<file path="src/rtl/ufm_stream_seq.sv">
// Multi-region UFM dump sequencer: fetches pages through the reader, buffers 16 bytes,
// and streams only the in-range bytes on a valid/ready byte interface.
module ufm_stream_seq #(
  parameter int                         NUM_REGIONS  = 2,
  parameter logic [NUM_REGIONS*15-1:0]  REGION_START = {15'd32672, 15'd32643},
  parameter logic [NUM_REGIONS*15-1:0]  REGION_END   = {15'd32735, 15'd32645},
  parameter bit                         REPEAT       = 1'b1,
  parameter int                         GAP_CYCLES   = 12090000,
  parameter int                         GAP_W        = 32
) (
  input  logic        clk,
  input  logic        rst_n,
  input  logic        go,
  input  logic        abort,
  output logic        rd_start,
  output logic [10:0] rd_page,
  input  logic        rd_ready,
  input  logic [7:0]  rd_data,
  input  logic        rd_data_stb,
  output logic [7:0]  out_data,
  output logic        out_valid,
  input  logic        out_ready,
  output logic        busy,
  output logic        done,
  output logic [2:0]  cur_region,
  output logic [14:0] cur_addr
);

  typedef enum logic [2:0] {S_IDLE, S_FETCH, S_FILL, S_DRAIN, S_GAP} state_e;

  localparam logic [GAP_W-1:0] GAP_LAST = (GAP_CYCLES == 0) ? '0 : GAP_W'(GAP_CYCLES - 1);

  state_e            state_q, state_d;
  logic [2:0]        region_q, region_d;
  logic [10:0]       page_q, page_d;
  logic              first_q, first_d;
  logic [3:0]        fidx_q, fidx_d;
  logic [3:0]        bidx_q, bidx_d;
  logic              out_valid_q, out_valid_d;
  logic              rd_start_q, rd_start_d;
  logic              done_q, done_d;
  logic [GAP_W-1:0]  gap_q, gap_d;
  logic [7:0]        buf_q [16];

  logic [3:0]  start_lo;
  logic [14:0] cur_end;
  logic        last_page;
  logic [3:0]  lo, hi;
  logic [3:0]  search_base;
  logic        nxt_found;
  logic [2:0]  nxt_region;
  logic [10:0] nxt_page;
  logic        enter, end_pass, xfer;

  always_ff @(posedge clk or negedge rst_n) begin
    if (!rst_n) begin
      state_q     <= S_IDLE;
      region_q    <= '0;
      page_q      <= '0;
      first_q     <= 1'b0;
      fidx_q      <= '0;
      bidx_q      <= '0;
      out_valid_q <= 1'b0;
      rd_start_q  <= 1'b0;
      done_q      <= 1'b0;
      gap_q       <= '0;
    end else begin
      state_q     <= state_d;
      region_q    <= region_d;
      page_q      <= page_d;
      first_q     <= first_d;
      fidx_q      <= fidx_d;
      bidx_q      <= bidx_d;
      out_valid_q <= out_valid_d;
      rd_start_q  <= rd_start_d;
      done_q      <= done_d;
      gap_q       <= gap_d;
    end
  end

  always_ff @(posedge clk) begin
    if (state_q == S_FILL && rd_data_stb) buf_q[fidx_q] <= rd_data;
  end

  // Byte window of the page currently held in the buffer.
  always_comb begin
    start_lo = '0;
    cur_end  = '0;
    for (int i = 0; i < NUM_REGIONS; i++) begin
      if (region_q == 3'(i)) begin
        start_lo = REGION_START[15*i +: 4];
        cur_end  = REGION_END[15*i +: 15];
      end
    end
    last_page = (page_q == cur_end[14:4]);
    lo = first_q ? start_lo : 4'd0;
    hi = last_page ? cur_end[3:0] : 4'hf;
  end

  // Next non-empty region: from 0 at pass start, else after the current one.
  always_comb begin
    search_base = (state_q == S_DRAIN) ? ({1'b0, region_q} + 4'd1) : 4'd0;
    nxt_found   = 1'b0;
    nxt_region  = '0;
    nxt_page    = '0;
    for (int i = 0; i < NUM_REGIONS; i++) begin
      if (!nxt_found && 4'(i) >= search_base &&
          REGION_END[15*i +: 15] >= REGION_START[15*i +: 15]) begin
        nxt_found  = 1'b1;
        nxt_region = 3'(i);
        nxt_page   = REGION_START[15*i+4 +: 11];
      end
    end
  end

  always_comb begin
    state_d     = state_q;
    region_d    = region_q;
    page_d      = page_q;
    first_d     = first_q;
    fidx_d      = fidx_q;
    bidx_d      = bidx_q;
    out_valid_d = out_valid_q;
    rd_start_d  = 1'b0;
    done_d      = 1'b0;
    gap_d       = gap_q;
    enter       = 1'b0;
    end_pass    = 1'b0;
    xfer        = out_valid_q && out_ready;

    case (state_q)
      S_IDLE:  if (go && !abort) enter = 1'b1;
      S_FETCH: if (rd_ready) begin
        rd_start_d = 1'b1;
        fidx_d     = '0;
        state_d    = S_FILL;
      end
      S_FILL:  if (rd_data_stb) begin
        fidx_d = fidx_q + 4'd1;
        if (fidx_q == 4'hf) begin
          state_d = S_DRAIN;
          bidx_d  = lo;
        end
      end
      S_DRAIN: begin
        if (!out_valid_q) begin
          out_valid_d = 1'b1;
        end else if (xfer) begin
          if (bidx_q == hi) begin
            out_valid_d = 1'b0;
            if (!last_page) begin
              page_d  = page_q + 11'd1;
              first_d = 1'b0;
              state_d = S_FETCH;
            end else begin
              enter = 1'b1;
            end
          end else begin
            bidx_d = bidx_q + 4'd1;
          end
        end
      end
      S_GAP:   if (gap_q == GAP_LAST) enter = 1'b1;
               else gap_d = gap_q + 1'b1;
      default: state_d = S_IDLE;
    endcase

    if (enter) begin
      if (nxt_found) begin
        region_d = nxt_region;
        page_d   = nxt_page;
        first_d  = 1'b1;
        state_d  = S_FETCH;
      end else begin
        end_pass = 1'b1;
      end
    end

    if (end_pass) begin
      if (REPEAT) begin
        state_d = S_GAP;
        gap_d   = '0;
      end else begin
        state_d = S_IDLE;
        done_d  = 1'b1;
      end
    end

    // Abort wins over everything; a handshake in this cycle has already completed.
    if (abort && state_q != S_IDLE) begin
      state_d     = S_IDLE;
      out_valid_d = 1'b0;
      rd_start_d  = 1'b0;
      done_d      = 1'b1;
    end
  end

  always_comb begin
    busy       = (state_q != S_IDLE);
    out_valid  = out_valid_q;
    out_data   = out_valid_q ? buf_q[bidx_q] : 8'd0;
    cur_addr   = out_valid_q ? {page_q, bidx_q} : 15'd0;
    rd_start   = rd_start_q;
    rd_page    = page_q;
    done       = done_q;
    cur_region = region_q;
  end

endmodule
</file>
<file path="config.mk">
export PLATFORM = asap7
export DESIGN_NAME = ufm_stream_seq
export DESIGN_NICKNAME = d
export VERILOG_FILES = /design/src/rtl/ufm_stream_seq.sv
export SDC_FILE = /design/constraint.sdc
export NUM_CORES = 1
export LEC_CHECK = 0
export BUFFER_PORTS_ARGS = -buffer_cell BUFx2_ASAP7_75t_R
export CORE_ASPECT_RATIO = 0.5
export CORE_UTILIZATION = 49
export CORNER = BC
export CTS_CLUSTER_DIAMETER = 50
export CTS_CLUSTER_SIZE = 24
export DETAILED_ROUTE_END_ITERATION = 10
export PLACE_DENSITY = 0.82
export SLEW_MARGIN = 30
export SYNTH_ARGS = -nofsm -noshare
export SYNTH_HDL_FRONTEND = slang
export SYNTH_SLANG_ARGS = --single-unit
</file>
<file path="constraint.sdc">
# times in ps, capacitances in fF
create_clock -name clk -period 252 [get_ports clk]
set_input_delay 25.2 -clock clk [delete_from_list [all_inputs] [get_ports clk]]
set_output_delay 25.2 -clock clk [all_outputs]
set_load 2 [all_outputs]
</file>
==> out/qor.yml, run 1 <==
worstPathArrival_ps: 259
area_growth_pct: 16.3
final.min_clock_period_ps: 284
final.setup.worst_slack_ps: -31.8
r2r_cells: 8
synthTopCellsByArea: "DFFHQNx1_ASAP7_75t_R (27%), DFFASRHQNx1_ASAP7_75t_R (16%), AO21x1_ASAP7_75t_R (9.1%)"
fillCellCount: 1199
diodes: 0
power.leakage_uw: 0.102
cts_max_level: 4
crit_fanout: 29
synth_instances: 1069
ff2ff_setup_slack_ps: -4
setup_repair_after_global_routing_missed_its_margin: "yes"
whs_path_cells: 4
wl_m3_um: 1450
fin_util: 0.582
first_iter_violations: 312
clock_latency_ps: 62
synthesis.area_per_instance_um2: 0.128
worst_case_hold_path_end_point: "rd_start$_DFF_PN0_"
place.port_buffers: 53
netlist.top_cell.by_area: "DFFHQNx1_ASAP7_75t_R"
max_slew.worst_pin.slew_ps: 97.8
vdd.ir_drop.worst_uv: 10900
synth_ff_type: "DFFHQNx1_ASAP7_75t_R"
fmax_mhz: 3520
fin_tns_setup_ps: -250
m2_layer_wirelength_in_the_final_routing_um: 1010
mappedNetlistArea_um2: 137
synth-warning-count: 1
route.vias.total: 10071
yosys.cell_types.count: 38
cts_num_sinks: 187
hold_start: "abort"
synth_top_area_share: 0.272
dieArea_um2: 355
crit-reg2reg-launch: "rd_page[4]$_DFF_PN0_"
hold_violations: 0
synthesis_stage_register_bit_count: 187
critical_path.reg2reg.endpoint: "gap_q[4]$_DFFE_PN0P_"
gr-usage-all-layers: 0.0954
die-width_um: 25.7
cts_inserted_buffers: 17
dp_cells: 1256
num_io_pins: 56
hold_class: "input pin to flop"
drt_pre_antenna_iters: 4
m4WireLength_um: 321
cts_tree: "done"
antenna_nets_post_route: 0
synth.top_cells.by_count: "AO21x1_ASAP7_75t_R (142), NOR2x1_ASAP7_75t_R (142), DFFHQNx1_ASAP7_75t_R (128)"
report.final.setup_viol: 10
synth_async_sr_flop_share: 0.316
gp_congestion: 0.637
outcome: "finished with violations"
clockBufferDepth: 2
worst-setup-path-type: "flop to output pin"
violations: "negative setup slack"
die_h_um: 13.8
post_drt_via_cell_ratio: 7.60
clock_tree.root_cell: "BUFx8_ASAP7_75t_R"
drcViolationCount: 0
num_rows: 43
start_util: 0.500
skew_ps: 7.17
fin_cells: 1325
hpwl_um: 1880
cp.required_ps: 227
grt_pass1_vias: 9181
totalWireLength_um: 2850
drv.max_cap_violation_count: 0
grt_first_pass_wirelength_um: 4430
placeableCoreArea_um2: 274
slew_headroom: 0.694
startpoint_type: "flop"
post_dp_cell_area_um2: 146
cts.clk_slew.worst_paths_ps: 11
final_max_slew_viol_count: 0
leftover_overflow_at_the_end_of_global_routing: 0
yosysSeqAreaShare: 0.436
routed_wire_length_per_instance_um: 2.15
dp_slack_ps: -4.69
period_share: 1.13
start_point_of_the_critical_path: "bidx_q[0]$_DFFE_PN0P_"
finalInstanceArea_um2: 159
grt_start_max_net_pins: 39
post_route_cells_drive_above_1_share: 0.279
design.final.nets: 1241
cp-end-kind: "output pin"
pwr_density_cell_nw_per_um2: 25700
[state kept, by name (all words and copies together), names as in the netlist]
register and count:
buf_q 128, gap_q 32, rd_page 11, bidx_q 4
fidx_q 4, state_q 3, cur_region 1, done 1
first_q 1, out_valid 1, rd_start 1
[report_power, final]
group | switching (µW) | total, µW | internal, µW
registers | 141 | 1450 | 1310
logic | 649 | 1380 | 732
clock network | 515 | 1280 | 761
[repair_timing]
action | CTS | global route
resized for setup | 21 | 9
pin swaps | 10 | 18
hold buffers | 14 | 0
setup buffers | 12 | 7
cloned | 1 | 3
setup endpoints to repair | 36 | 42
hold endpoints to repair | 125 | 0
[per-stage QoR]
step	power, µW	hold WS [ps]
finish	4100	3.69
global route	4200	2.51
global placement	2730	40.9
CTS	4080	1.32
detailed placement	2740	40.6
floorplan	2550	8.30
[how the worst max path moves through the flow]
| stage | to | cells after the start |
|---|---|---|
| after CTS | out_data[2] | 7 |
| after global routing | out_data[1] | 8 |
| after global placement | rd_page[10]$_DFF_PN0_ | 7 |
| after detailed placement | gap_q[26]$_DFFE_PN0P_ | 8 |
| after floorplan | gap_q[31]$_DFFE_PN0P_ | 8 |
| final | out_data[3] | 7 |
[area by class of cell]
type | count | area, µm² | share of cell area
Clock buffer | 22 | 6.40 | 0.0401
Clock inverter | 10 | 2.13 | 0.0134
Inverter | 103 | 4.52 | 0.0283
Multi-Input combinational cell | 701 | 67.3 | 0.422
Sequential cell | 187 | 59.7 | 0.374
Tap cell | 86 | 2.51 | 0.0157
Tie cell | 61 | 2.67 | 0.0167
Timing Repair Buffer | 155 | 14.2 | 0.0891
[logic make-up after synthesis]
group,Yosys count,synth area share
other,2,0.000638
xor gates and xnor gates,8,0.00957
and+or+nand+nor,429,0.282
buffers and inverters,180,0.0764
AOI/OAI and AO/OA,263,0.196
DFF,187,0.436
[layout by cell type, fill, tap and decap left out, types with 16 or more instances in the layout]
cell type and count:
BUFx3_ASAP7_75t_R 78, NOR2x1_ASAP7_75t_R 142, OR2x2_ASAP7_75t_R 19, TIEHIx1_ASAP7_75t_R 59, OA211x2_ASAP7_75t_R 75, DFFHQNx1_ASAP7_75t_R 128, DFFASRHQNx1_ASAP7_75t_R 59, AND2x2_ASAP7_75t_R 25
BUFx16f_ASAP7_75t_R 16, AND3x1_ASAP7_75t_R 42, INVx1_ASAP7_75t_R 102, BUFx2_ASAP7_75t_R 61, NAND2x1_ASAP7_75t_R 94, AO21x1_ASAP7_75t_R 142, OR3x1_ASAP7_75t_R 62
[routing by layer]
layer | vias to the layer above | global-route usage | part of all wire
M7 | - | 0 | 0
M6 | 0 | 0 | 0
M5 | 0 | 0.0219 | 0.022
M4 | 77 | 0.0197 | 0.11
M3 | 701 | 0.202 | 0.51
M2 | 5453 | 0.219 | 0.36
M1 | 3840 | - | -
[critical path, stage by stage, from the launching register on]
cell and delay [ps]:
DFFASRHQNx1_ASAP7_75t_R 46, BUFx6f_ASAP7_75t_R 21, BUFx12f_ASAP7_75t_R 21, NAND2x1_ASAP7_75t_R 8
OA211x2_ASAP7_75t_R 26, OR3x1_ASAP7_75t_R 25, AO33x2_ASAP7_75t_R 30, BUFx3_ASAP7_75t_R 14
Note: power is estimated with default switching activity, not from simulation.
==> run 2, diff against run 1 <==
PLACE_DENSITY = 0.79   (was 0.82)
clock period = 270 ps   (was 252 ps; I/O delays follow)
==> out/qor.yml, run 2 (synthesis gave the netlist of run 1 again) <==
outcome: "finished with violations"
violations: "negative hold slack, negative setup slack"
totalWireLength_um: 2800  # -1.4%
gr-usage-all-layers: 0.0927  # -0.00278
first_iter_violations: 288  # -7.7%
dieArea_um2: 355  # unchanged
fmax_mhz: 3450
hold_violations: 13  # +13
largest_register_ffs: 128  # unchanged
die-width_um: 25.7  # unchanged
fin_util: 0.569  # -0.0132
grt_first_pass_wirelength_um: 4290  # -3.2%
place.port_buffers: 53  # unchanged
slew_headroom: 0.336  # -0.359
cp.required_ps: 243  # +16 ps
start_point_of_the_critical_path: "bidx_q[1]$_DFFE_PN0P_"
drt_pre_antenna_iters: 4  # unchanged
hold_class: "input pin to async pin"
finalInstanceArea_um2: 156  # -2.3%
vdd.ir_drop.worst_uv: 11500  # +5.5%
final.setup.worst_slack_ps: -20.0  # +11.7 ps
area_growth_pct: 13.7
fin_worst_hold_slack_ps: -2.56  # -6.25 ps
clock_latency_ps: 62  # about the same
drcViolationCount: 0  # unchanged
crit-reg2reg-launch: "rd_page[7]$_DFF_PN0_"
crit_fanout: 28  # -3.4%
fillCellCount: 1267  # +5.7%
cts_num_sinks: 187  # unchanged
max_slew.worst_pin.slew_ps: 213  # +115 ps
antenna_nets_post_route: 0  # unchanged
routed_wire_length_per_instance_um: 2.16  # +0.61%
worst-setup-path-type: "flop to output pin"
clock_tree.root_cell: "BUFx8_ASAP7_75t_R"
layout_common_cells: "AO21x1_ASAP7_75t_R (143), NOR2x1_ASAP7_75t_R (142), DFFHQNx1_ASAP7_75t_R (128), INVx1_ASAP7_75t_R (102), NAND2x1_ASAP7_75t_R (94)"
report.final.setup_viol: 8  # -2
die_h_um: 13.8  # unchanged
power.leakage_uw: 0.0979  # -4.3%
route.vias.total: 9961  # -1.1%
cts.clk_slew.worst_paths_ps: 11  # about the same
skew_ps: 7.45  # +0.274 ps
placeableCoreArea_um2: 274  # unchanged
post_route_cells_drive_above_1_share: 0.261  # -0.0185
cts_inserted_buffers: 17  # unchanged
pwr_density_cell_nw_per_um2: 24200  # -6.0%
final_common_cell: "AO21x1_ASAP7_75t_R"
gp_congestion: 0.581  # -8.8%
drv.max_cap_violation_count: 0  # unchanged
grt_start_max_net_pins: 60  # +54%
period_share: 1.07
post_drt_via_cell_ratio: 7.67  # +0.97%
post_dp_cell_area_um2: 145  # -1.1%
dp_slack_ps: 1.26  # +5.95 ps
design.final.nets: 1217  # -1.9%
cts_max_level: 4  # unchanged
cts_tree: "done"
start_util: 0.500  # unchanged
num_rows: 43  # unchanged
num_io_pins: 56  # unchanged
clockBufferDepth: 2  # unchanged
worstPathArrival_ps: 263  # +4 ps
setup_repair_after_global_routing_missed_its_margin: "yes"
diodes: 0  # unchanged
final_max_slew_viol_count: 0  # unchanged
leftover_overflow_at_the_end_of_global_routing: 0  # unchanged
startpoint_type: "flop"
final.min_clock_period_ps: 290
cp-end-kind: "output pin"
hpwl_um: 1850  # -1.3%
max_flop_register: "buf_q"
grt_pass1_vias: 8867  # -3.4%
run 2: cell count changes in the layout (fill, tap and decap cells not counted), sizes merged:
cell,previous run,this run
INV,108,111
AO21,145,146
BUF,177,149
CKINVDC,5,2
run 2: critical path, cell delays in order (launching register included):
cell and delay, ps:
DFFASRHQNx1_ASAP7_75t_R 51, INVx2_ASAP7_75t_R 16, BUFx6f_ASAP7_75t_R 21, OA211x2_ASAP7_75t_R 35, OR3x1_ASAP7_75t_R 26, AO33x2_ASAP7_75t_R 31, BUFx2_ASAP7_75t_R 16
run 2: through the flow:
step	std cells	setup TNS [ps]	total power, µW
finish	1298	-127	3770
global route	1298	-193	3880
CTS	1282	-128	3720
detailed placement	1240	0	2550
global placement	1240	0	2530
floorplan	1128	-12.6	2370
run 2: per-layer routing:
metal / GRT usage / part of all wire / routed length, µm / vias to the layer above
M7: 0 / 0 / 0 / -
M6: 0 / 0 / 0 / 0
M5: 0.0188 / 0.022 / 61 / 0
M4: 0.0223 / 0.11 / 295 / 75
M3: 0.195 / 0.50 / 1410 / 662
M2: 0.213 / 0.37 / 1040 / 5433
M1: - / - / - / 3791
run 2: worst paths after layout:
check	slack (ps)	cells past startpoint	endpoint
worst min-delay path	-3	1	gap_q[21]$_DFFE_PN0P_
max in group asynchronous	214	1	rd_page[4]$_DFF_PN0_
min in group clk	1	2	buf_q[9][4]$_DFFE_PP_
worst max-delay path	-20	6	out_data[4]
worst min register to register	42	1	gap_q[5]$_DFFE_PN0P_
worst max register to register	1	8	rd_page[1]$_DFF_PN0_
run 2: what timing repair did:
| item | 4_1_cts | 5_1_grt |
|---|---|---|
| hold endpoints to repair | 48 | 0 |
| pin swaps | 0 | 6 |
| gates cloned | 1 | 5 |
| endpoints found under the setup margin | 10 | 29 |
| setup buffers | 3 | 11 |
| hold buffers | 9 | 0 |
| resized for setup | 16 | 11 |
run 2: power breakdown:
| part | internal, µW | leakage (µW) | switching, µW | total, µW |
|---|---|---|---|---|
| Combinational | 684 | 0.0679 | 603 | 1290 |
| Clock | 667 | 0.00685 | 462 | 1130 |
| Sequential | 1220 | 0.0232 | 135 | 1360 |
run 2: layout make-up:
| type | instances | area (µm²) | area share |
|---|---|---|---|
| Clock inverter | 10 | 1.41 | 0.00908 |
| Timing Repair Buffer | 130 | 11.7 | 0.0752 |
| Clock buffer | 19 | 5.98 | 0.0384 |
| Tap cell | 86 | 2.51 | 0.0161 |
| Sequential cell | 187 | 59.7 | 0.383 |
| Inverter | 103 | 4.52 | 0.0290 |
| Tie cell | 61 | 2.67 | 0.0171 |
| Multi-Input combinational cell | 702 | 67.3 | 0.432 |
==> run 3, diff against run 2 <==
CELL_PAD_IN_SITES_DETAIL_PLACEMENT = 1   (was not set)
CELL_PAD_IN_SITES_GLOBAL_PLACEMENT = 1   (was not set)
MAX_ROUTING_LAYER = M5   (was not set)
PLACE_DENSITY = 0.93   (was 0.79)
==> out/qor.yml, run 3 (synthesis gave the netlist of run 1 again) <==
die_h_um: 13.8  # unchanged
die-width_um: 25.7  # unchanged
largest_register_ffs: 128  # unchanged
num_rows: 43  # unchanged
start_util: 0.500  # unchanged
worstPathArrival_ps: 263  # about the same
placeableCoreArea_um2: 274  # unchanged
cts.clk_slew.worst_paths_ps: 12  # about the same
crit-reg2reg-launch: "rd_page[4]$_DFF_PN0_"
max_slew.worst_pin.slew_ps: 197  # -15.7 ps
violations: "negative setup slack"
routed_wire_length_per_instance_um: 2.77  # +28%
hold_class: "input pin to async pin"
cell_internal_pwr_uw: 2700  # +4.8%
design.final.nets: 1232  # +1.2%
power.switching_fraction: 0.329  # +0.0108
period_share: 1.07  # about the same
cp.depth: 7  # +1
worst-setup-path-type: "flop to output pin"
cp.required_ps: 243  # about the same
num_io_pins: 56  # unchanged
clock_latency_ps: 62  # about the same
r2r_cells: 8  # unchanged
grt_pass1_vias: 10083  # +14%
gp_congestion: 0.632  # +8.7%
report.final.setup_viol: 10  # +2
share_comb_of_total_power: 0.368  # +0.027
slew_headroom: 0.385  # +0.0490
cts_num_sinks: 187  # unchanged
power.clock.fraction: 0.293  # -0.006
cts_tree: "done"
place.port_buffers: 53  # unchanged
startpoint_type: "flop"
crit_fanout: 12  # -57%
antenna_nets_post_route: 0  # unchanged
final.min_clock_period_ps: 290  # -0.144 ps
cts_inserted_buffers: 17  # unchanged
clock_tree.root_cell: "BUFx8_ASAP7_75t_R"
setup_repair_after_global_routing_missed_its_margin: "yes"
post_drt_via_cell_ratio: 8.06  # +5.1%
leftover_overflow_at_the_end_of_global_routing: 0  # unchanged
clockBufferDepth: 2  # unchanged
vdd.ir_drop.worst_uv: 10600  # -8.0%
critical_path.most_common_cell: "BUFx6f_ASAP7_75t_R"
area_growth_pct: 16.5
outcome: "finished with violations"
critical_path.reg2reg.endpoint: "bidx_q[3]$_DFFE_PN0P_"
start_point_of_the_critical_path: "bidx_q[0]$_DFFE_PN0P_"
critPathBufInv: 4  # +1
power.leakage_uw: 0.101  # +3.6%
crit_path_end: "out_data[6]"
fin_tns_setup_ps: -158  # -30.5 ps
hold_violations: 0  # -13
hpwl_um: 2020  # +9.3%
cts_max_level: 4  # unchanged
slowest_delay_ps: 43  # -8 ps
fmax_mhz: 3450  # about the same
dieArea_um2: 355  # unchanged
gr-usage-all-layers: 0.159  # +0.0661
first_iter_violations: 234  # -19%
pwr_density_cell_nw_per_um2: 25200  # +4.0%
critical_path_top_delay_cell: "DFFASRHQNx1_ASAP7_75t_R"
diodes: 0  # unchanged
ff2ff_setup_slack_ps: -7  # -9 ps
drcViolationCount: 0  # unchanged
cp-end-kind: "output pin"
totalWireLength_um: 3640  # +30%
grt_first_pass_wirelength_um: 5500  # +28%
grt_start_max_net_pins: 60  # unchanged
max_flop_register: "buf_q"
final_max_slew_viol_count: 0  # unchanged
final.setup.worst_slack_ps: -19.9  # +0.144 ps
drt_pre_antenna_iters: 4  # unchanged
route.vias.total: 10613  # +6.5%
share_seq_of_total_power: 0.339  # -0.020
layout_common_cells: "NOR2x1_ASAP7_75t_R (142), AO21x1_ASAP7_75t_R (142), DFFHQNx1_ASAP7_75t_R (128), INVx1_ASAP7_75t_R (103), NAND2x1_ASAP7_75t_R (93)"
post_route_cells_drive_above_1_share: 0.272  # +0.0116
critical_path.cell_chain: "BUFx6f -> BUFx12f -> BUFx6f -> OA211x2 -> OR3x1 -> AO33x2 -> BUFx3"
crit_family: "buffers and inverters"
switching_power_uw: 1320  # +10%
fin_util: 0.583  # +0.0139
drv.max_cap_violation_count: 0  # unchanged
skew_ps: 8.04  # +0.590 ps
-- run 3: worst register-to-register path, stage by stage (launching register included) --
cell                     delay [ps]
DFFASRHQNx1_ASAP7_75t_R          43
OR4x1_ASAP7_75t_R                32
OR5x1_ASAP7_75t_R                42
OR4x2_ASAP7_75t_R                39
BUFx6f_ASAP7_75t_R               17
AOI211x1_ASAP7_75t_R             21
OR5x1_ASAP7_75t_R                27
XNOR2x2_ASAP7_75t_R              23
AND2x2_ASAP7_75t_R               15
-- run 3: power by group through the flow --
stage	Clock [µW]	Combinational, µW	Sequential, µW
2_1_floorplan	0	1010	1360
3_3_place_gp	0	1170	1380
3_5_place_dp	0	1190	1380
4_1_cts	1170	1420	1360
5_1_grt	1210	1520	1370
6_report	1180	1480	1360
-- run 3: worst min-delay path by stage --
stage,slack [ps],endpoint
global placement,40,rd_start$_DFF_PN0_
finish,3,gap_q[13]$_DFFE_PN0P_
CTS,6,buf_q[11][3]$_DFFE_PP_
detailed placement,40,rd_start$_DFF_PN0_
global route,4,done$_DFF_PN0_
floorplan,10,bidx_q[0]$_DFFE_PN0P_
-- run 3: metal layers --
metal / global-route usage / wire length, µm
M6: - / 0
M2: 0.258 / 1240
M3: 0.273 / 1980
M7: - / 0
M4: 0.0216 / 309
M5: 0.0367 / 112
-- run 3: stage by stage --
stage	worst slack, ps	total power, µW	instances	instance area [µm²]	hold WS, ps
2_1_floorplan	-4.70	2370	1128	140	10.1
3_3_place_gp	11.2	2550	1242	145	39.8
3_5_place_dp	8.24	2570	1242	145	39.6
4_1_cts	-11.6	3940	1305	158	5.88
5_1_grt	-27.2	4100	1316	160	3.97
6_report	-19.9	4020	1316	160	2.66
-- run 3: repair_timing --
action,CTS,global route
setup endpoints to repair,8,20
gates cloned,13,2
setup buffers,7,10
gates resized for setup,45,11
endpoints found under the hold margin,111,0
hold buffers,11,0
pin swaps,13,17
-- run 3: cell type report --
type,count,area [µm²]
Multi-Input combinational cell,701,67.3
Inverter,103,4.51
Fill cell,1832,114
Sequential cell,187,59.7
Timing Repair Buffer,146,14.4
Tap cell,86,2.51
Clock inverter,11,2.39
Tie cell,61,2.67
Clock buffer,21,6.17
